Note: the PDK is modified. The flow below ran on ASAP7 with modified .lib files, in which the cells' delays, pin capacitances and power were randomly rescaled. The results are therefore not those of the original ASAP7. The other PDK files (.lef, .gds, wire RC) are unchanged.

File: src/rtl/color_detect_pkg.sv
`default_nettype none
// ============================================================================
// Module   : color_detect_pkg
// Brief    : Filter/colour encodings and FSM types for color_detect_seq.
// Revision : 1.0
// ============================================================================
package color_detect_pkg;

  localparam logic [1:0] RED_FILTER   = 2'd0;
  localparam logic [1:0] BLUE_FILTER  = 2'd1;
  localparam logic [1:0] CLEAR_FILTER = 2'd2;
  localparam logic [1:0] GREEN_FILTER = 2'd3;

  localparam logic [1:0] NONE_COLOR  = 2'd0;
  localparam logic [1:0] RED_COLOR   = 2'd1;
  localparam logic [1:0] GREEN_COLOR = 2'd2;
  localparam logic [1:0] BLUE_COLOR  = 2'd3;

  typedef enum logic [1:0] {
    ST_IDLE    = 2'd0,
    ST_SETTLE  = 2'd1,
    ST_MEASURE = 2'd2,
    ST_DECIDE  = 2'd3
  } state_e;

  typedef enum logic [1:0] {
    CH_G = 2'd0,
    CH_R = 2'd1,
    CH_B = 2'd2
  } chan_e;

endpackage
`default_nettype wire

File: src/rtl/color_detect_seq_edge_sync_counter.sv
`default_nettype none
// ============================================================================
// Module   : edge_sync_counter
// Brief    : Synchronises an async pulse train, detects rising edges and
//            accumulates them in a saturating counter with clear and enable.
// Revision : 1.0
// ============================================================================
module edge_sync_counter #(
  parameter int CNT_W = 9
) (
  input  logic             clk_i,
  input  logic             rst_i,
  input  logic             sig_i,
  input  logic             clr_i,
  input  logic             cnt_en_i,
  output logic [CNT_W-1:0] acc_o
);

  logic [2:0]       sync_q;
  logic [CNT_W-1:0] cnt_q;
  logic [CNT_W-1:0] cnt_d;
  logic             edge_w;

  assign edge_w = sync_q[1] & ~sync_q[2];

  always_comb begin
    cnt_d = cnt_q;
    if (cnt_en_i && edge_w && (cnt_q != {CNT_W{1'b1}})) begin
      cnt_d = cnt_q + CNT_W'(1);
    end
  end

  always_ff @(posedge clk_i) begin
    if (rst_i) begin
      sync_q <= '0;
      cnt_q  <= '0;
    end else begin
      sync_q <= {sync_q[1:0], sig_i};
      cnt_q  <= clr_i ? '0 : cnt_d;
    end
  end

  // Includes the edge of the current cycle so the window's last cycle counts.
  assign acc_o = cnt_d;

endmodule
`default_nettype wire

File: src/rtl/color_detect_seq.sv
`default_nettype none
// ============================================================================
// Module   : color_detect_seq
// Brief    : Sequences sensor filters G->R->B, counts cs_out edges per window
//            and reports the dominant colour with a valid pulse.
// Revision : 1.0
// ============================================================================
module color_detect_seq
  import color_detect_pkg::*;
#(
  parameter int WINDOW_CYCLES = 500,
  parameter int SETTLE_CYCLES = 2,
  parameter int CNT_W         = 9,
  parameter int MIN_COUNT     = 4
) (
  input  logic             clk_1MHz,
  input  logic             rst,
  input  logic             enable,
  input  logic             cs_out,
  output logic [1:0]       filter,
  output logic [1:0]       color,
  output logic             color_valid,
  output logic [CNT_W-1:0] red_cnt,
  output logic [CNT_W-1:0] green_cnt,
  output logic [CNT_W-1:0] blue_cnt
);

  localparam int c_tmr_max = (WINDOW_CYCLES > SETTLE_CYCLES) ? WINDOW_CYCLES : SETTLE_CYCLES;
  localparam int c_tmr_w   = (c_tmr_max > 1) ? $clog2(c_tmr_max) : 1;
  localparam logic [c_tmr_w-1:0] c_settle_last = c_tmr_w'(SETTLE_CYCLES - 1);
  localparam logic [c_tmr_w-1:0] c_window_last = c_tmr_w'(WINDOW_CYCLES - 1);

  state_e               state_q, state_d;
  chan_e                ch_q, ch_d;
  logic [c_tmr_w-1:0]   tmr_q, tmr_d;
  logic [1:0]           filter_q, filter_d;
  logic [CNT_W-1:0]     red_st_q, red_st_d, grn_st_q, grn_st_d, blu_st_q, blu_st_d;
  logic [CNT_W-1:0]     red_cnt_q, red_cnt_d, grn_cnt_q, grn_cnt_d, blu_cnt_q, blu_cnt_d;
  logic [1:0]           color_q, color_d;
  logic                 valid_q, valid_d;
  logic [CNT_W-1:0]     acc_w;

  edge_sync_counter #(.CNT_W(CNT_W)) u_edge_cnt (
    .clk_i    (clk_1MHz),
    .rst_i    (rst),
    .sig_i    (cs_out),
    .clr_i    (state_q != ST_MEASURE),
    .cnt_en_i (state_q == ST_MEASURE),
    .acc_o    (acc_w)
  );

  // Strictly greatest channel wins; ties or a weak maximum report no colour.
  function automatic logic [1:0] pick_color(input logic [CNT_W-1:0] r,
                                            input logic [CNT_W-1:0] g,
                                            input logic [CNT_W-1:0] b);
    logic [1:0]       c;
    logic [CNT_W-1:0] m;
    c = NONE_COLOR;
    m = '0;
    if (r > g && r > b) begin
      c = RED_COLOR;
      m = r;
    end else if (g > r && g > b) begin
      c = GREEN_COLOR;
      m = g;
    end else if (b > r && b > g) begin
      c = BLUE_COLOR;
      m = b;
    end
    if (32'(m) < 32'(MIN_COUNT)) c = NONE_COLOR;
    return c;
  endfunction

  always_comb begin
    state_d   = state_q;
    ch_d      = ch_q;
    tmr_d     = tmr_q;
    filter_d  = filter_q;
    red_st_d  = red_st_q;
    grn_st_d  = grn_st_q;
    blu_st_d  = blu_st_q;
    red_cnt_d = red_cnt_q;
    grn_cnt_d = grn_cnt_q;
    blu_cnt_d = blu_cnt_q;
    color_d   = color_q;
    valid_d   = 1'b0;
    unique case (state_q)
      ST_IDLE: begin
        filter_d = CLEAR_FILTER;
        if (enable) begin
          state_d  = ST_SETTLE;
          ch_d     = CH_G;
          tmr_d    = '0;
          filter_d = GREEN_FILTER;
        end
      end
      ST_SETTLE: begin
        if (tmr_q == c_settle_last) begin
          state_d = ST_MEASURE;
          tmr_d   = '0;
        end else begin
          tmr_d = tmr_q + c_tmr_w'(1);
        end
      end
      ST_MEASURE: begin
        if (tmr_q == c_window_last) begin
          tmr_d   = '0;
          state_d = ST_SETTLE;
          unique case (ch_q)
            CH_G: begin
              grn_st_d = acc_w;
              ch_d     = CH_R;
              filter_d = RED_FILTER;
            end
            CH_R: begin
              red_st_d = acc_w;
              ch_d     = CH_B;
              filter_d = BLUE_FILTER;
            end
            default: begin
              blu_st_d = acc_w;
              state_d  = ST_DECIDE;
              filter_d = CLEAR_FILTER;
            end
          endcase
        end else begin
          tmr_d = tmr_q + c_tmr_w'(1);
        end
      end
      default: begin
        red_cnt_d = red_st_q;
        grn_cnt_d = grn_st_q;
        blu_cnt_d = blu_st_q;
        color_d   = pick_color(red_st_q, grn_st_q, blu_st_q);
        valid_d   = 1'b1;
        tmr_d     = '0;
        ch_d      = CH_G;
        if (enable) begin
          state_d  = ST_SETTLE;
          filter_d = GREEN_FILTER;
        end else begin
          state_d  = ST_IDLE;
          filter_d = CLEAR_FILTER;
        end
      end
    endcase
  end

  always_ff @(posedge clk_1MHz) begin
    if (rst) begin
      state_q   <= ST_IDLE;
      ch_q      <= CH_G;
      tmr_q     <= '0;
      filter_q  <= CLEAR_FILTER;
      red_st_q  <= '0;
      grn_st_q  <= '0;
      blu_st_q  <= '0;
      red_cnt_q <= '0;
      grn_cnt_q <= '0;
      blu_cnt_q <= '0;
      color_q   <= NONE_COLOR;
      valid_q   <= 1'b0;
    end else begin
      state_q   <= state_d;
      ch_q      <= ch_d;
      tmr_q     <= tmr_d;
      filter_q  <= filter_d;
      red_st_q  <= red_st_d;
      grn_st_q  <= grn_st_d;
      blu_st_q  <= blu_st_d;
      red_cnt_q <= red_cnt_d;
      grn_cnt_q <= grn_cnt_d;
      blu_cnt_q <= blu_cnt_d;
      color_q   <= color_d;
      valid_q   <= valid_d;
    end
  end

  assign filter      = filter_q;
  assign color       = color_q;
  assign color_valid = valid_q;
  assign red_cnt     = red_cnt_q;
  assign green_cnt   = grn_cnt_q;
  assign blue_cnt    = blu_cnt_q;

endmodule
`default_nettype wire

File: config.mk
export PLATFORM = asap7
export DESIGN_NAME = color_detect_seq
export DESIGN_NICKNAME = d
export VERILOG_FILES = /design/src/rtl/color_detect_pkg.sv /design/src/rtl/color_detect_seq_edge_sync_counter.sv /design/src/rtl/color_detect_seq.sv
export SDC_FILE = /design/constraint.sdc
export NUM_CORES = 1
export LEC_CHECK = 0
export BUFFER_PORTS_ARGS = -buffer_cell BUFx2_ASAP7_75t_R
export CAP_MARGIN = 20
export CORE_MARGIN = 0.5
export CORE_UTILIZATION = 25
export CORNER = TC
export DETAILED_ROUTE_END_ITERATION = 8
export GPL_ROUTABILITY_DRIVEN = 0
export PLACE_DENSITY = 0.49
export SETUP_SLACK_MARGIN = 20.0
export SLEW_MARGIN = 20
export SYNTH_ARGS = -nofsm -noshare
export SYNTH_HDL_FRONTEND = slang
export SYNTH_SLANG_ARGS = --single-unit
export TC_NLDM_LIB_FILES = /design/modified/asap7sc7p5t_AO_RVT_TT_nldm_211120.lib /design/modified/asap7sc7p5t_INVBUF_RVT_TT_nldm_220122.lib /design/modified/asap7sc7p5t_OA_RVT_TT_nldm_211120.lib /design/modified/asap7sc7p5t_SIMPLE_RVT_TT_nldm_211120.lib /design/modified/asap7sc7p5t_SEQ_RVT_TT_nldm_220123.lib
export TNS_END_PERCENT = 30
File: constraint.sdc
# times in ps, capacitances in fF
create_clock -name clk_1MHz -period 400 [get_ports clk_1MHz]
set_input_delay 20 -clock clk_1MHz [delete_from_list [all_inputs] [get_ports clk_1MHz]]
set_output_delay 20 -clock clk_1MHz [all_outputs]
set_load 3 [all_outputs]
File: asap7_excerpts/config.mk
# From asap7/config.mk (excerpt)
# The design's config.mk overrides what is set with ?=.
export DONT_USE_CELLS          = *x1p*_ASAP7* *xp*_ASAP7*
export DONT_USE_CELLS          += SDF* ICG*
export MIN_ROUTING_LAYER       ?= M2
export MIN_CLK_ROUTING_LAYER   ?= M4
export MAX_ROUTING_LAYER       ?= M7
File: asap7_excerpts/tech.lef
# From asap7/lef/asap7_tech_1x_201209.lef (excerpt)
LAYER M1
  TYPE ROUTING ;
  DIRECTION VERTICAL ;
  PITCH 0.036 ;
  WIDTH 0.018 ;
END M1
LAYER M2
  TYPE ROUTING ;
  DIRECTION HORIZONTAL ;
  WIDTH 0.018 ;
  PITCH 0.045 0.036 ;
END M2
LAYER M3
  TYPE ROUTING ;
  DIRECTION VERTICAL ;
  PITCH 0.036 ;
  WIDTH 0.018 ;
END M3
LAYER M4
  TYPE ROUTING ;
  DIRECTION HORIZONTAL ;
  PITCH 0.048 ;
  WIDTH 0.024 ;
END M4
LAYER M5
  TYPE ROUTING ;
  DIRECTION VERTICAL ;
  PITCH 0.048 ;
  WIDTH 0.024 ;
END M5
LAYER M6
  TYPE ROUTING ;
  DIRECTION HORIZONTAL ;
  PITCH 0.064 ;
  WIDTH 0.032 ;
END M6
LAYER M7
  TYPE ROUTING ;
  DIRECTION VERTICAL ;
  PITCH 0.064 ;
  WIDTH 0.032 ;
  TYPE ROUTING ;
  DIRECTION VERTICAL ;
END M7
# From asap7/lef/asap7sc7p5t_28_R_1x_220121a.lef (excerpt)
SITE asap7sc7p5t
  CLASS CORE ;
  SIZE 0.054 BY 0.270 ;
END asap7sc7p5t
File: asap7_excerpts/setRC.tcl
# From asap7/setRC.tcl (excerpt)
# Resistance in kohm and capacitance in fF, per um of wire. Final timing uses extracted values instead.
set_layer_rc -layer M2 -resistance 4.62311E-02 -capacitance 1.84542E-01
set_layer_rc -layer M3 -resistance 3.63251E-02 -capacitance 1.53955E-01
set_layer_rc -layer M4 -resistance 2.03083E-02 -capacitance 1.89434E-01
set_layer_rc -layer M5 -resistance 1.93005E-02 -capacitance 1.71593E-01
set_layer_rc -layer M6 -resistance 1.18619E-02 -capacitance 1.76146E-01
set_layer_rc -layer M7 -resistance 1.25311E-02 -capacitance 1.47030E-01
set_wire_rc -signal -resistance 3.23151E-02 -capacitance 1.73323E-01
set_wire_rc -clock -resistance 5.13971E-02 -capacitance 1.44549E-01
File: asap7_excerpts/modified/cells.lib
/* modified .lib (not the original values) */
/* An excerpt, not the whole library; the values are the modified ones that the flow read. Cells:
   for some kinds of gate, the type with the most instances after synthesis of the first run. It
   also covers part of the worst setup path after synthesis of the first run. Some of that path's
   arcs have their delay table, with only the index points near the path's slews and loads. Of an
   arc's conditions, only those that set its delay on the path are kept. The other tables are
   samples, cut to their first index points. All files have the units and conditions of the first.
   Everything else is left out. */
/* /design/modified/asap7sc7p5t_AO_RVT_TT_nldm_211120.lib (modified) */
library (asap7sc7p5t_AO_RVT_TT_nldm_211120) {
  delay_model : table_lookup;
  capacitive_load_unit (1,ff);
  leakage_power_unit : "1pW";
  time_unit : "1ps";
  voltage_unit : "1V";
  input_threshold_pct_fall : 50;
  input_threshold_pct_rise : 50;
  nom_voltage : 0.7;
  output_threshold_pct_fall : 50;
  output_threshold_pct_rise : 50;
  slew_lower_threshold_pct_fall : 10;
  slew_lower_threshold_pct_rise : 10;
  slew_upper_threshold_pct_fall : 90;
  slew_upper_threshold_pct_rise : 90;
  lu_table_template (delay_template_7x7_x1) {
    variable_1 : input_net_transition;
    variable_2 : total_output_net_capacitance;
  }
  cell (AO21x1_ASAP7_75t_R) {
    area : 0.08748;
    leakage_power () {
      value : 58.2398;
    }
    pin (Y) {
      direction : output;
      function : "(A1 * A2) + (B)";
      timing () {
        related_pin : "A1";
        timing_sense : positive_unate;
        timing_type : combinational;
        cell_rise (delay_template_7x7_x1) {
          index_1 ("5, 10");
          index_2 ("0.72, 1.44");
          values ( \
            "14.8091, 17.7157", \
            "15.7931, 18.6983" \
          );
        }
      }
    }
    pin (A1) {
      direction : input;
      capacitance : 0.600507;
      rise_capacitance : 0.600507;
      fall_capacitance : 0.591277;
    }
    pin (A2) {
      direction : input;
      capacitance : 0.615622;
      rise_capacitance : 0.615622;
      fall_capacitance : 0.615179;
    }
    pin (B) {
      direction : input;
      capacitance : 0.616396;
      rise_capacitance : 0.609671;
      fall_capacitance : 0.616396;
    }
  }
}
/* /design/modified/asap7sc7p5t_INVBUF_RVT_TT_nldm_220122.lib (modified) */
library (asap7sc7p5t_INVBUF_RVT_TT_nldm_211120) {
  lu_table_template (delay_template_7x7_x1) {
    variable_1 : input_net_transition;
    variable_2 : total_output_net_capacitance;
  }
  cell (BUFx2_ASAP7_75t_R) {
    area : 0.0729;
    leakage_power () {
      value : 103.684;
    }
    pin (Y) {
      direction : output;
      function : "A";
    }
    pin (A) {
      direction : input;
      capacitance : 0.518251;
      rise_capacitance : 0.518251;
      fall_capacitance : 0.518203;
    }
  }
  cell (BUFx6f_ASAP7_75t_R) {
    area : 0.1458;
    pin (Y) {
      direction : output;
      function : "A";
      timing () {
        related_pin : "A";
        timing_sense : positive_unate;
        timing_type : combinational;
        cell_fall (delay_template_7x7_x1) {
          index_1 ("10, 20, 40");
          index_2 ("2.88, 5.76, 11.52");
          values ( \
            "15.5635, 17.5439, 20.8592", \
            "18.7092, 20.6614, 23.9771", \
            "24.0009, 26.05, 29.4809" \
          );
        }
      }
    }
    pin (A) {
      direction : input;
      capacitance : 1.16678;
      rise_capacitance : 1.16564;
      fall_capacitance : 1.16678;
    }
  }
  cell (INVx1_ASAP7_75t_R) {
    area : 0.04374;
    leakage_power () {
      value : 36.3227;
    }
    pin (Y) {
      direction : output;
      function : "!A";
    }
    pin (A) {
      direction : input;
      capacitance : 0.669522;
      rise_capacitance : 0.669522;
      fall_capacitance : 0.669219;
    }
  }
  cell (INVx4_ASAP7_75t_R) {
    area : 0.08748;
    pin (Y) {
      direction : output;
      function : "!A";
      timing () {
        related_pin : "A";
        timing_sense : negative_unate;
        timing_type : combinational;
        cell_rise (delay_template_7x7_x1) {
          index_1 ("20, 40");
          index_2 ("2.88, 5.76, 11.52");
          values ( \
            "13.2585, 17.79, 24.9454", \
            "17.8073, 24.0457, 33.354" \
          );
        }
      }
    }
    pin (A) {
      direction : input;
      capacitance : 2.52337;
      rise_capacitance : 2.52299;
      fall_capacitance : 2.52337;
    }
  }
}
/* /design/modified/asap7sc7p5t_OA_RVT_TT_nldm_211120.lib (modified) */
library (asap7sc7p5t_OA_RVT_TT_nldm_211120) {
  lu_table_template (delay_template_7x7_x1) {
    variable_1 : input_net_transition;
    variable_2 : total_output_net_capacitance;
  }
  power_lut_template (power_template_7x7_x1) {
    variable_1 : input_transition_time;
    variable_2 : total_output_net_capacitance;
  }
  cell (OA211x2_ASAP7_75t_R) {
    area : 0.11664;
    leakage_power () {
      value : 60.2095;
    }
    pin (Y) {
      direction : output;
      function : "(A1 * B * C) + (A2 * B * C)";
      timing () {
        related_pin : "B";
        timing_sense : positive_unate;
        timing_type : combinational;
        when : "(A1 * A2 * C)";
        cell_fall (delay_template_7x7_x1) {
          index_1 ("5, 10");
          index_2 ("1.44, 2.88");
          values ( \
            "41.7571, 46.5279", \
            "43.8341, 48.6449" \
          );
        }
      }
      internal_power () {
        related_pin : "C";
        when : "(!A1 * A2 * B)";
        rise_power (power_template_7x7_x1) {
          index_1 ("5, 10, 20");
          index_2 ("1.44, 2.88");
          values ( \
            "0.339359, 0.350506", \
            "0.335804, 0.347202", \
            "0.333273, 0.343797" \
          );
        }
      }
    }
    pin (A1) {
      direction : input;
      capacitance : 0.400235;
      rise_capacitance : 0.396161;
      fall_capacitance : 0.400235;
    }
    pin (A2) {
      direction : input;
      capacitance : 0.423865;
      rise_capacitance : 0.423654;
      fall_capacitance : 0.423865;
    }
    pin (B) {
      direction : input;
      capacitance : 0.322926;
      rise_capacitance : 0.322926;
      fall_capacitance : 0.31779;
    }
    pin (C) {
      direction : input;
      capacitance : 0.331652;
      rise_capacitance : 0.331652;
      fall_capacitance : 0.324602;
    }
  }
}
/* /design/modified/asap7sc7p5t_SIMPLE_RVT_TT_nldm_211120.lib (modified) */
library (asap7sc7p5t_SIMPLE_RVT_TT_nldm_211120) {
  lu_table_template (delay_template_7x7_x1) {
    variable_1 : input_net_transition;
    variable_2 : total_output_net_capacitance;
  }
  power_lut_template (power_template_7x7_x1) {
    variable_1 : input_transition_time;
    variable_2 : total_output_net_capacitance;
  }
  cell (AND2x2_ASAP7_75t_R) {
    area : 0.08748;
    leakage_power () {
      value : 106.348;
    }
    pin (Y) {
      direction : output;
      function : "(A * B)";
      timing () {
        related_pin : "A";
        timing_sense : positive_unate;
        timing_type : combinational;
        cell_rise (delay_template_7x7_x1) {
          index_1 ("5, 10, 20");
          index_2 ("1.44, 2.88");
          values ( \
            "13.1465, 15.5707", \
            "13.9659, 16.3828", \
            "15.5278, 17.9405" \
          );
        }
      }
    }
    pin (A) {
      direction : input;
      capacitance : 0.507492;
      rise_capacitance : 0.507492;
      fall_capacitance : 0.493608;
    }
    pin (B) {
      direction : input;
      capacitance : 0.552638;
      rise_capacitance : 0.552326;
      fall_capacitance : 0.552638;
    }
  }
  cell (MAJx2_ASAP7_75t_R) {
    area : 0.13122;
    leakage_power () {
      value : 100.287;
    }
    pin (Y) {
      direction : output;
      function : "(A * B) + (A * C) + (B * C)";
      timing () {
        related_pin : "A";
        timing_sense : positive_unate;
        timing_type : combinational;
        cell_rise (delay_template_7x7_x1) {
          index_1 ("5, 10");
          index_2 ("1.44, 2.88, 5.76");
          values ( \
            "15.0465, 17.7164, 22.2498", \
            "16.0707, 18.7354, 23.2685" \
          );
        }
      }
    }
    pin (A) {
      direction : input;
      capacitance : 0.615547;
      rise_capacitance : 0.615172;
      fall_capacitance : 0.615547;
    }
    pin (B) {
      direction : input;
      capacitance : 1.16154;
      rise_capacitance : 1.15233;
      fall_capacitance : 1.16154;
    }
    pin (C) {
      direction : input;
      capacitance : 0.98778;
      rise_capacitance : 0.98778;
      fall_capacitance : 0.986923;
    }
  }
  cell (NAND2x1_ASAP7_75t_R) {
    area : 0.08748;
    leakage_power () {
      value : 52.0042;
    }
    pin (Y) {
      direction : output;
      function : "(!A) + (!B)";
      timing () {
        related_pin : "B";
        timing_sense : negative_unate;
        timing_type : combinational;
        cell_fall (delay_template_7x7_x1) {
          index_1 ("10, 20, 40");
          index_2 ("0.72, 1.44");
          values ( \
            "8.14373, 10.2745", \
            "10.2158, 13.1088", \
            "12.9037, 16.8992" \
          );
        }
      }
      internal_power () {
        related_pin : "B";
        rise_power (power_template_7x7_x1) {
          index_1 ("5, 10");
          index_2 ("0.72, 1.44, 2.88");
          values ( \
            "0.292781, 0.304428, 0.313861", \
            "0.281263, 0.290388, 0.300943" \
          );
        }
      }
    }
    pin (A) {
      direction : input;
      capacitance : 1.0595;
      rise_capacitance : 1.0595;
      fall_capacitance : 1.02075;
    }
    pin (B) {
      direction : input;
      capacitance : 1.05965;
      rise_capacitance : 1.05806;
      fall_capacitance : 1.05965;
    }
  }
  cell (NOR2x1_ASAP7_75t_R) {
    area : 0.08748;
    leakage_power () {
      value : 43.4933;
    }
    pin (Y) {
      direction : output;
      function : "(!A * !B)";
      timing () {
        related_pin : "A";
        timing_sense : negative_unate;
        timing_type : combinational;
        cell_rise (delay_template_7x7_x1) {
          index_1 ("5, 10");
          index_2 ("0.72, 1.44, 2.88");
          values ( \
            "8.45149, 11.0064, 16.0395", \
            "9.82071, 12.3957, 17.455" \
          );
        }
      }
    }
    pin (A) {
      direction : input;
      capacitance : 0.911238;
      rise_capacitance : 0.877006;
      fall_capacitance : 0.911238;
    }
    pin (B) {
      direction : input;
      capacitance : 0.925634;
      rise_capacitance : 0.925634;
      fall_capacitance : 0.923386;
    }
  }
  cell (OR3x1_ASAP7_75t_R) {
    area : 0.08748;
    leakage_power () {
      value : 56.3083;
    }
    pin (Y) {
      direction : output;
      function : "(A) + (B) + (C)";
    }
    pin (A) {
      direction : input;
      capacitance : 0.544188;
      rise_capacitance : 0.544188;
      fall_capacitance : 0.542259;
    }
    pin (B) {
      direction : input;
      capacitance : 0.508817;
      rise_capacitance : 0.498404;
      fall_capacitance : 0.508817;
    }
    pin (C) {
      direction : input;
      capacitance : 0.50908;
      rise_capacitance : 0.497695;
      fall_capacitance : 0.50908;
    }
  }
  cell (OR5x1_ASAP7_75t_R) {
    area : 0.11664;
    pin (Y) {
      direction : output;
      function : "(A) + (B) + (C) + (D) + (E)";
      timing () {
        related_pin : "E";
        timing_sense : positive_unate;
        timing_type : combinational;
        cell_fall (delay_template_7x7_x1) {
          index_1 ("10, 20");
          index_2 ("0.72, 1.44, 2.88");
          values ( \
            "54.9055, 60.2402, 68.8375", \
            "57.1295, 62.4703, 71.0605" \
          );
        }
      }
    }
    pin (A) {
      direction : input;
      capacitance : 0.475328;
      rise_capacitance : 0.475328;
      fall_capacitance : 0.474073;
    }
    pin (B) {
      direction : input;
      capacitance : 0.432094;
      rise_capacitance : 0.421504;
      fall_capacitance : 0.432094;
    }
    pin (C) {
      direction : input;
      capacitance : 0.430566;
      rise_capacitance : 0.419672;
      fall_capacitance : 0.430566;
    }
    pin (D) {
      direction : input;
      capacitance : 0.431145;
      rise_capacitance : 0.420478;
      fall_capacitance : 0.431145;
    }
    pin (E) {
      direction : input;
      capacitance : 0.465468;
      rise_capacitance : 0.454028;
      fall_capacitance : 0.465468;
    }
  }
  cell (XNOR2x2_ASAP7_75t_R) {
    area : 0.16038;
    leakage_power () {
      value : 118.269;
    }
    pin (Y) {
      direction : output;
      function : "(A * B) + (!A * !B)";
      timing () {
        related_pin : "A";
        timing_sense : positive_unate;
        timing_type : combinational;
        when : "B";
        cell_rise (delay_template_7x7_x1) {
          index_1 ("5, 10");
          index_2 ("1.44, 2.88, 5.76");
          values ( \
            "18.3222, 21.4143, 26.7245", \
            "19.2882, 22.3799, 27.6912" \
          );
        }
      }
    }
    pin (A) {
      direction : input;
      capacitance : 0.729491;
      rise_capacitance : 0.726295;
      fall_capacitance : 0.729491;
    }
    pin (B) {
      direction : input;
      capacitance : 0.705261;
      rise_capacitance : 0.705261;
      fall_capacitance : 0.626827;
    }
  }
}
/* /design/modified/asap7sc7p5t_SEQ_RVT_TT_nldm_220123.lib (modified) */
library (asap7sc7p5t_SEQ_RVT_TT_nldm_220123) {
  lu_table_template (delay_template_7x7) {
    variable_1 : input_net_transition;
    variable_2 : total_output_net_capacitance;
  }
  power_lut_template (passive_power_template_7x1) {
    variable_1 : input_transition_time;
  }
  cell (DFFHQNx1_ASAP7_75t_R) {
    area : 0.2916;
    leakage_power () {
      value : 156.221;
    }
    pin (QN) {
      direction : output;
      function : "IQN";
      timing () {
        related_pin : "CLK";
        timing_sense : non_unate;
        timing_type : rising_edge;
        cell_fall (delay_template_7x7) {
          index_1 ("5, 10");
          index_2 ("1.44, 2.88, 5.76");
          values ( \
            "47.0851, 54.8188, 66.3752", \
            "48.7008, 56.4353, 67.9921" \
          );
        }
      }
    }
    pin (CLK) {
      direction : input;
      capacitance : 0.50322;
      rise_capacitance : 0.502935;
      fall_capacitance : 0.50322;
      internal_power () {
        when : "(!D * !QN)";
        fall_power (passive_power_template_7x1) {
          index_1 ("5, 10");
          values ( \
            "0.84354, 0.838495" \
          );
        }
      }
    }
    pin (D) {
      direction : input;
      capacitance : 0.592351;
      rise_capacitance : 0.592351;
      fall_capacitance : 0.589048;
    }
    ff (IQN,IQNN) {
      clocked_on : "CLK";
      next_state : "!D";
    }
  }
}
# results with the modified .lib
The excerpt's cells in the synthesized netlist of the first run
Instances and area: DFFHQNx1 (count 84, area of all instances 24.494 um^2); INVx1 (count 71, area of all instances 3.106 um^2); BUFx2 (count 64, area of all instances 4.666 um^2); NAND2x1 (count 60, area of all instances 5.249 um^2); OA211x2 (count 50, area of all instances 5.832 um^2); AND2x2 (count 16, area of all instances 1.400 um^2); NOR2x1 (count 16, area of all instances 1.400 um^2); OR3x1 (count 15, area of all instances 1.312 um^2); XNOR2x2 (count 12, area of all instances 1.925 um^2); AO21x1 (count 11, area of all instances 0.962 um^2); BUFx6f (count 4, area of all instances 0.583 um^2); OR5x1 (count 4, area of all instances 0.467 um^2); MAJx2 (count 1, area of all instances 0.131 um^2); INVx4 (count 1, area of all instances 0.087 um^2); other types (26) (count 119, area of all instances 14.595 um^2); total (count 528, area of all instances 66.208 um^2).

Cell delays on the worst setup path before layout of the first run
OpenSTA, ideal clock, no wires.

Path type: register -> register. Launch clock arrival: 0.0 ps.

Arcs: DFFHQNx1 (arc CLK->QN, edge in and out rise->fall, input slew 0.0 ps, output load 3.10 fF, cell delay 54.1 ps); OR4x1 (arc B->Y, edge in and out fall->fall, input slew 33.8 ps, output load 0.47 fF, cell delay 46.4 ps); OR5x1 (arc E->Y, edge in and out fall->fall, input slew 14.7 ps, output load 0.61 fF, cell delay 55.1 ps); BUFx3 (arc A->Y, edge in and out fall->fall, input slew 18.2 ps, output load 4.14 fF, cell delay 22.2 ps); OR3x2 (arc C->Y, edge in and out fall->fall, input slew 12.4 ps, output load 6.52 fF, cell delay 57.7 ps); INVx4 (arc A->Y, edge in and out fall->rise, input slew 37.5 ps, output load 2.22 fF, cell delay 15.9 ps); BUFx6f (arc A->Y, edge in and out rise->rise, input slew 17.5 ps, output load 6.82 fF, cell delay 19.4 ps); NAND2x1 (arc B->Y, edge in and out rise->fall, input slew 12.7 ps, output load 0.32 fF, cell delay 7.4 ps); OA211x2 (arc B->Y, edge in and out fall->fall, input slew 9.2 ps, output load 1.17 fF, cell delay 42.6 ps); BUFx6f (arc A->Y, edge in and out fall->fall, input slew 17.4 ps, output load 0.59 fF, cell delay 16.3 ps).

Arrival: 337.1 ps. Required time: 395.6 ps. Path slack: 58.5 ps.

# results with the modified .lib
==> reports/metrics.yaml, run 1 <==
status:
  outcome: "completed"
layout:
  final_cell_mix: "84 x DFFHQNx1, 71 x INVx1, 60 x NAND2x1"
  stdcell_area_um2: 69.36
  layout_commonest_cell: "DFFHQNx1"
  drive_above_1_share_pct: 35.12
  insertedDiodeCount: 0
  fin_util_pct: 26.43
  areaGrowthSynthToFinish_pct: 4.756
  final_nets: 520
worst_setup_path:
  rrSetupSlack_ps: 49
  regToRegEndpoint: "blu_st_q[3]$_SDFFE_PP0P_"
  arrival_ps: 403
  r2r_start: "tmr_q[4]$_SDFFE_PP0P_"
  start_kind: "register"
  endpoint: "blu_st_q[3]$_SDFFE_PP0P_"
  startpoint: "tmr_q[4]$_SDFFE_PP0P_"
  critical_path.max_fanout: 11
  end_kind: "register"
  required_ps: 452
  r2r_cells: 6
  setup.worst_path.class: "register to register"
logic_synthesis:
  synthAdderAreaFrac_pct: 0.1982
  synth_compound_area_share_pct: 21.21
  synth.distinct_cells: 40
  synth_xor_area_share_pct: 5.593
  ys_warn_count: 1
  synth_seq_cells: 84
  syn_area_per_cell_um2: 0.1254
  async_flop_share_pct: 0
  seq_area_frac_synth_pct: 37.00
  synth_simple_gate_area_share_pct: 22.73
  synth_nets: 532
  synth_ff_type: "DFFHQNx1"
  syn_area_um2: 66.21
  synth_comb_area_leader: "simple AND/OR/NAND/NOR gates"
  postSynthCellCount: 528
global_routing:
  grt-ovfl-total: 0
  grtUsagem3_pct: 10.32
  grt_pass1_wl_um: 2014
  top_usage_layer: "M2"
  grt_pass1_vias: 4084
  grtUsagem4_pct: 1.525
  grt_use_total_pct: 5.281
  use_m2_pct: 12.27
  grt_max_degree: 53
routing:
  drc: 0
  wl_per_cell_um: 1.973
  vias_per_cell: 6.643
  vias: 4258
  drtIter0Drc: 103
  postRouteAntennaNets: 0
  dr.pass1.iters: 4
  wirelength_um: 1265
clock_network:
  cts_resized: 0
  htree_num_levels: 3
  clock_latency_ps: 58
  cts_tree: "done"
  cts_made_buffers: 9
  clk_pin_slew_ps: 24
  cts_root_buf: "BUFx4"
  cts_buffer_depth: 2
  cts_sinks: 84
timing:
  setup_violations: 0
  max_freq_mhz: 2849
  holdWs_ps: 11.32
  worstMarginPinSlew_ps: 147.1
  slew_viol_final: 0
  rsz0062_at_grt: "false"
  maxSlewHeadroom_pct: 54.03
  finalSetupTns_ps: 0
  setup_ws_ps: 48.97
  skew_ps: 4.052
  hold_viol: 0
  post-route-min-period_ps: 351.0
  finalCritPeriodShare_pct: 87.76
floorplanning:
  dieWidth_um: 17.27
  start_util_pct: 25.23
  rows: 60
  die_h_um: 17.27
  coreArea_um2: 262.4
  die_area_um2: 298.4
  ios: 36
place:
  dpl_cell_area_um2: 67.42
  dp_hpwl_um: 953.7
  port_buffers: 35
  pre_cts_ws_ps: 55.53
power:
  peakVddDrop_uv: 2568
  p_leak_nw: 41.53
  powerDensity_nw_per_um2: 9955
job:
  drv_cap: 0
min_path:
  hp-class: "input port to register"
[per-stage QoR]
stage | total power, mW | std cells
6_report | 0.6904 | 641
5_1_grt | 0.7071 | 641
4_1_cts | 0.6959 | 641
3_5_place_dp | 0.5346 | 619
3_3_place_gp | 0.5345 | 619
2_1_floorplan | 0.5272 | 528
[synthesized netlist by cell type (11+ instances only)]
cell type,instances,area (um^2)
DFFHQNx1,84,24.49
INVx1,71,3.106
BUFx2,64,4.666
NAND2x1,60,5.249
OA211x2,50,5.832
AND2x2,16,1.400
NOR2x1,16,1.400
OR3x1,15,1.312
OR2x2,13,1.137
AND3x1,12,1.050
AND4x1,12,1.225
XNOR2x2,12,1.925
AO21x1,11,0.9623
[worst min-delay path by stage]
stage / from / end / slack [ps] / cells past startpoint
after floorplan: cs_out / u_edge_cnt.sync_q[0]$_SDFF_PP0_ / 21 / 1
after global placement: cs_out / u_edge_cnt.sync_q[0]$_SDFF_PP0_ / 36 / 2
after detailed placement: cs_out / u_edge_cnt.sync_q[0]$_SDFF_PP0_ / 36 / 2
after CTS: cs_out / u_edge_cnt.sync_q[0]$_SDFF_PP0_ / 13 / 5
after global routing: cs_out / u_edge_cnt.sync_q[0]$_SDFF_PP0_ / 13 / 5
final: rst / u_edge_cnt.sync_q[1]$_SDFF_PP0_ / 11 / 3
[registers in the layout, indices dropped and copies added, names as in the netlist]
register           cells
color                  2
red_cnt                9
tmr_q                  9
u_edge_cnt.cnt_q       9
grn_st_q               9
filter                 2
color_valid            1
blu_st_q               9
state_q                2
red_st_q               9
blue_cnt               9
u_edge_cnt.sync_q      3
ch_q                   2
green_cnt              9
[critical path, cell delays in order (launching register included)]
cell	delay, ps
DFFHQNx1	63
OR4x1	48
OR5x1	80
OR3x2	69
INVx4	29
NAND2x1	11
OA211x2	42
[final cells by class]
type / instances / area (um^2)
clock buffers: 10 / 1.035
well taps: 120 / 3.499
fillers: 1204 / 193.1
repair buffers: 49 / 3.747
inverters: 72 / 3.193
multi-input cells: 300 / 32.92
flip-flops and latches: 84 / 24.49
clock inverters: 6 / 0.4666
[kinds of logic (layout without fill, tap and decap cells)]
kind of cell             count (synthesis)  after routing
flip-flops                              84             84
AND/OR/NAND/NOR                        164            164
XOR/XNOR                                23             23
buffers and inverters                  144            137
AO/OA/AOI/OAI                          112            112
adder cells (fa/ha/maj)                  1              1
[metal layers]
| layer | wire length, um | vias to the layer above |
|---|---|---|
| M3 | 617 | 162 |
| M5 | 38 | 0 |
| M4 | 71 | 39 |
| M1 | - | 1721 |
| M7 | 0 | - |
| M6 | 0 | 0 |
| M2 | 538 | 2336 |
[where the power goes]
| part | leakage (nW) | switching, mW | total [mW] | internal, mW |
|---|---|---|---|---|
| clock | 1.28 | 0.0941 | 0.170 | 0.0763 |
| sequential | 12.5 | 0.0109 | 0.408 | 0.397 |
| combinational | 27.7 | 0.0494 | 0.112 | 0.0628 |
| total | 41.5 | 0.154 | 0.690 | 0.536 |
[what timing repair did]
item,in CTS,in global routing
endpoints found under the hold margin,3,0
hold buffers,6,0
setup endpoints to repair,0,0
setup buffers,0,0
Power figures use the tool's default switching activity.
==> inputs of run 2 (changes only) <==
PLACE_DENSITY = default   (was 0.49)
SYNTH_HIERARCHICAL = 1   (was default)
SYNTH_MINIMUM_KEEP_SIZE = 0   (was default)
# results with the modified .lib
==> run 2 against run 1 <==
  * Critical path depth up 2
  * Largest power group unchanged
  * First-iteration DRC count up 43%
  * Via count up 5.9%
  * Die area up 7.3%
  * Register-to-register slack about the same
  * Synthesized area up 7.7%
  * Fmax up 0.39%
  * Critical path type unchanged
  * Worst hold slack better by 4.6 ps
==> reports/metrics.yaml, run 2 <==
status:
  outcome: "completed"
timing:
  finalSetupTns_ps: 0
  post-route-min-period_ps: 349.7
  holdWs_ps: 15.91
  finalCritPeriodShare_pct: 87.42
  hold_viol: 0
  slew_viol_final: 0
  worstMarginPinSlew_ps: 144.1
  rsz0062_at_grt: "false"
  maxSlewHeadroom_pct: 54.96
  skew_ps: 4.330
  max_freq_mhz: 2860
  setup_ws_ps: 50.33
  setup_violations: 0
layout:
  fin_util_pct: 26.05
  final_nets: 553
  fillers: 1212
  final_cell_mix: "84 x DFFHQNx1, 74 x INVx1, 65 x NAND2x1"
  insertedDiodeCount: 0
  areaGrowthSynthToFinish_pct: 3.046
  stdcell_area_um2: 73.48
  multi_input_area_um2: 36.04
  drive_above_1_share_pct: 37.73
  seq_area_um2: 24.49
  layout_commonest_cell: "DFFHQNx1"
routing:
  drc: 0
  m2_length_um: 568
  vias_per_cell: 6.652
  wl_m3_um: 622
  vias: 4510
  postRouteAntennaNets: 0
  wl_per_cell_um: 1.886
  drtIter0Drc: 147
  m4WireLength_um: 72
  wirelength_um: 1279
  dr.pass1.iters: 4
clock_network:
  post-cts-setup-buffers: 0
  cts_sinks: 84
  htree_num_levels: 3
  cts_resized: 0
  cts_tree: "done"
  cts_buffer_depth: 2
  clock_latency_ps: 58
  cts_root_buf: "BUFx4"
  cts_made_buffers: 9
  clk_pin_slew_ps: 25
place:
  dp_hpwl_um: 938.9
  pre_cts_ws_ps: 55.42
  dpl_cell_area_um2: 71.31
  port_buffers: 35
logic_synthesis:
  yosys-top-cells-area: "DFFHQNx1 34%, OA211x2 10%, BUFx2 8.3%"
  seq_area_frac_synth_pct: 34.35
  syn_area_per_cell_um2: 0.1236
  synth_common_cells: "84 x DFFHQNx1, 81 x BUFx2, 74 x INVx1"
  syn_area_um2: 71.31
  yosys.area.top_type: "DFFHQNx1"
  synth_ff_type: "DFFHQNx1"
  async_flop_share_pct: 0
  ys_warn_count: 33
  postSynthCellCount: 577
  synth_top_area_share_pct: 34.35
  synth_nets: 581
  yosysMostFrequentCell: "DFFHQNx1"
  synth.distinct_cells: 38
  synth_seq_cells: 84
power:
  p_leak_nw: 44.27
  powerDensity_nw_per_um2: 11020
  peakVddDrop_uv: 3291
global_routing:
  grt-ovfl-total: 0
  grt_use_total_pct: 4.944
  grt_pass1_vias: 4020
  grt_max_degree: 63
  grt_pass1_wl_um: 2021
worst_setup_path:
  cpMaxStageDelayCell: "OR5x1"
  max_stage_delay_ps: 82
  required_ps: 452
  arrival_ps: 401
  r2r_cells: 8
  end_kind: "register"
  start_kind: "register"
  cp_common_cell: "INVx1"
  setup.worst_path.class: "register to register"
  critical_path.max_fanout: 7
  worstPathCellList: "INVx1 > NAND2x1 > INVx2 > INVx1 > OR5x1 > OR4x1 > AND2x2 > OA211x2"
job:
  drv_cap: 0
min_path:
  whs_path_depth: 4
  hp-class: "input port to register"
floorplanning:
  die_h_um: 17.89
  start_util_pct: 25.28
  ios: 36
  rows: 62
  dieWidth_um: 17.89
  die_area_um2: 320.0
  coreArea_um2: 282.0
run 2: logic make-up (layout without fill, tap and decap cells):
group | count (synthesis) | count (layout) | share of synthesized area (%)
AOI/OAI and AO/OA | 143 | 143 | 25.03
DFF | 84 | 84 | 34.35
xor gates and xnor gates | 23 | 23 | 5.173
and+or+nand+nor | 154 | 154 | 19.79
buffers and inverters | 170 | 147 | 15.11
adders and majority gates | 3 | 3 | 0.5520
run 2: final cells by class:
| type | instances | area share, % |
|---|---|---|
| inverters | 75 | 4.484 |
| well taps | 124 | 4.921 |
| clock inverters | 7 | 1.111 |
| flip-flops and latches | 84 | 33.33 |
| clock buffers | 9 | 1.250 |
| repair buffers | 56 | 5.853 |
| multi-input cells | 323 | 49.05 |
run 2: layer usage:
metal / vias to the layer above / share of wire (%) / global-route usage (%)
M1: 1850 / - / -
M2: 2477 / 44 / 11.93
M3: 156 / 49 / 9.532
M4: 27 / 5.6 / 1.736
M5: 0 / 1.3 / 0.9188
M6: 0 / 0 / 0
M7: - / 0 / 0
run 2: final timing paths:
path | from | to | slack, ps
setup / recovery | state_q[1]$_SDFFE_PP0P_ | blu_st_q[7]$_SDFFE_PP0P_ | 50
hold / removal | rst | state_q[1]$_SDFFE_PP0P_ | 16
setup reg to reg | state_q[1]$_SDFFE_PP0P_ | blu_st_q[7]$_SDFFE_PP0P_ | 50
hold reg to reg | u_edge_cnt/sync_q[0]$_SDFF_PP0_ | u_edge_cnt/sync_q[1]$_SDFF_PP0_ | 43
run 2: per-stage QoR:
| stage | cells | power, mW |
|---|---|---|
| after floorplan | 577 | 0.6365 |
| after global placement | 656 | 0.6517 |
| after detailed placement | 656 | 0.6518 |
| after CTS | 678 | 0.8153 |
| after global routing | 678 | 0.8305 |
| final | 678 | 0.8095 |
run 2: worst max-delay path: cells and delay by family (launching register included):
family / cells / cell delay, ps
flops: 1 / 52
simple gates: 4 / 177
compound gates: 1 / 36
buf+inv: 3 / 77
run 2: repair_timing:
item | in CTS | in global routing
hold buffers | 6 | 0
endpoints found under the setup margin | 0 | 0
hold endpoints to repair | 4 | 0
run 2: power breakdown:
group	total, mW	switching, mW	internal [mW]	leakage [nW]
logic	0.195	0.0858	0.109	30.4
registers	0.440	0.0166	0.424	12.6
clock network	0.174	0.0991	0.0750	1.32
==> inputs of run 3 (changes only) <==
REMOVE_ABC_BUFFERS = 1   (was default)
# results with the modified .lib
==> run 3 against run 2 <==
  * Global-route usage decreased by 0.17 points
  * Critical path depth unchanged
  * Register-to-register slack about the same
  * Worst setup slack improved by 0.23 ps
  * Clock power about the same
  * First-iteration DRC count decreased by 29%
  * Wire length decreased by 2.7%
  * Worst hold slack got worse by 14 ps
  * Clock-buffer cell count increased by 2
  * Largest cell class unchanged
==> reports/metrics.yaml, run 3 (synthesis results as in run 2) <==
status:
  outcome: "completed"
layout:
  insertedDiodeCount: 0
  fillers: 1219
  final_cell_mix: "84 x DFFHQNx1, 74 x INVx1, 65 x NAND2x1"
  layout_commonest_cell: "DFFHQNx1"
  areaGrowthSynthToFinish_pct: 2.433
  final_nets: 550
  stdcell_area_um2: 73.05
  drive_above_1_share_pct: 37.39
  fin_cells: 675
routing:
  drtIter0Drc: 105
  wl_per_cell_um: 1.843
  dr.pass1.iters: 4
  drc: 0
  vias: 4488
  postRouteAntennaNets: 0
  vias_per_cell: 6.649
  wirelength_um: 1244
timing:
  max_freq_mhz: 2862
  maxSlewHeadroom_pct: 55.68
  finalCritPeriodShare_pct: 87.36
  skew_ps: 4.397
  worstMarginPinSlew_ps: 141.8
  finalSetupTns_ps: 0
  setup_ws_ps: 50.56
  slew_viol_final: 0
  hold_viol: 0
  rsz0062_at_grt: "false"
  setup_violations: 0
  post-route-min-period_ps: 349.4
job:
  drv_cap: 0
worst_setup_path:
  cpMaxStageDelayCell: "OR5x1"
  max_stage_delay_ps: 83
  crit_cells: 8
  critical_path.max_fanout: 7
  endpoint: "red_st_q[7]$_SDFFE_PP0P_"
  regToRegEndpoint: "red_st_q[7]$_SDFFE_PP0P_"
  cp_common_cell: "INVx1"
  cp_top_family: "simple AND/OR/NAND/NOR gates"
  arrival_ps: 402
  start_kind: "register"
  crit_buf_inv: 3
  rrSetupSlack_ps: 51
  required_ps: 453
  setup.worst_path.class: "register to register"
  end_kind: "register"
  r2r_start: "state_q[1]$_SDFFE_PP0P_"
  startpoint: "state_q[1]$_SDFFE_PP0P_"
  worstPathCellList: "INVx1 > NAND2x1 > INVx2 > INVx1 > OR5x1 > OR4x1 > AND2x2 > OA211x2"
  r2r_cells: 8
clock_network:
  htree_num_levels: 3
  cts_sinks: 84
  cts_resized: 0
  cts_buffer_depth: 2
  cts_root_buf: "BUFx4"
  clk_pin_slew_ps: 24
  clock_latency_ps: 59
  cts_made_buffers: 9
  post-cts-setup-buffers: 0
  cts_tree: "done"
place:
  port_buffers: 35
  dp.cells: 654
  dp_hpwl_um: 909
  pre_cts_ws_ps: 55.37
  dpl_cell_area_um2: 71.14
global_routing:
  grt-ovfl-total: 0
  grt_pass1_vias: 3940
  grt_use_total_pct: 4.773
  grt_max_degree: 61
  grt_pass1_wl_um: 1963
floorplanning:
  start_util_pct: 25.28
  coreArea_um2: 282.0
  die_area_um2: 320.0
  dieWidth_um: 17.89
  rows: 62
  die_h_um: 17.89
  ios: 36
power:
  p_leak_nw: 43.94
  powerDensity_nw_per_um2: 11080
  peakVddDrop_uv: 2011
  total_power_uw: 809.6
min_path:
  hp-class: "input port to register"
## run 3: final cells by class
cell class / instances / area, um^2 / share of cell area (%)
clock inverters: 5 / 0.4374 / 0.5988
repair buffers: 53 / 4.053 / 5.549
flip-flops and latches: 84 / 24.49 / 33.53
well taps: 124 / 3.616 / 4.950
inverters: 75 / 3.295 / 4.511
multi-input cells: 323 / 36.04 / 49.34
clock buffers: 11 / 1.108 / 1.517
## run 3: where the power goes
group | internal [mW] | switching [mW]
registers | 0.424 | 0.0163
clock network | 0.0801 | 0.0953
logic | 0.108 | 0.0859
total | 0.612 | 0.198
## run 3: what timing repair did
item / 4_1_cts / 5_1_grt
setup endpoints to repair: 0 / 0
hold endpoints to repair: 4 / 0
hold buffers: 5 / 0
## run 3: worst min-delay path by stage
| stage | slack, ps | cells past startpoint | from | to |
|---|---|---|---|---|
| 6_report | 2 | 3 | rst | u_edge_cnt/sync_q[2]$_SDFF_PP0_ |
| 5_1_grt | 0.8 | 3 | rst | u_edge_cnt/sync_q[2]$_SDFF_PP0_ |
| 3_3_place_gp | 36 | 2 | cs_out | u_edge_cnt/sync_q[0]$_SDFF_PP0_ |
| 3_5_place_dp | 36 | 2 | cs_out | u_edge_cnt/sync_q[0]$_SDFF_PP0_ |
| 4_1_cts | 1 | 3 | rst | u_edge_cnt/sync_q[2]$_SDFF_PP0_ |
| 2_1_floorplan | 16 | 1 | rst | u_edge_cnt/sync_q[1]$_SDFF_PP0_ |
## run 3: metal layers
layer | up-vias | wire [um] | global-route usage (%)
M3 | 154 | 591 | 8.975
M6 | 0 | 0 | 0
M7 | - | 0 | 0
M4 | 30 | 69 | 1.907
M5 | 0 | 20 | 0.8550
M2 | 2460 | 563 | 11.60
M1 | 1844 | - | -
## run 3: through the flow
step                util (%)  hold slack, ps
CTS                    25.90           1.208
global route           25.90          0.8312
detailed placement     25.22           35.69
finish                 25.90           1.541
global placement       25.22           35.83
floorplan                  -           15.63
## run 3: worst min-delay path, cell delays in order
cell and delay (ps):
BUFx2 11, BUFx2 27, NOR2x1 13
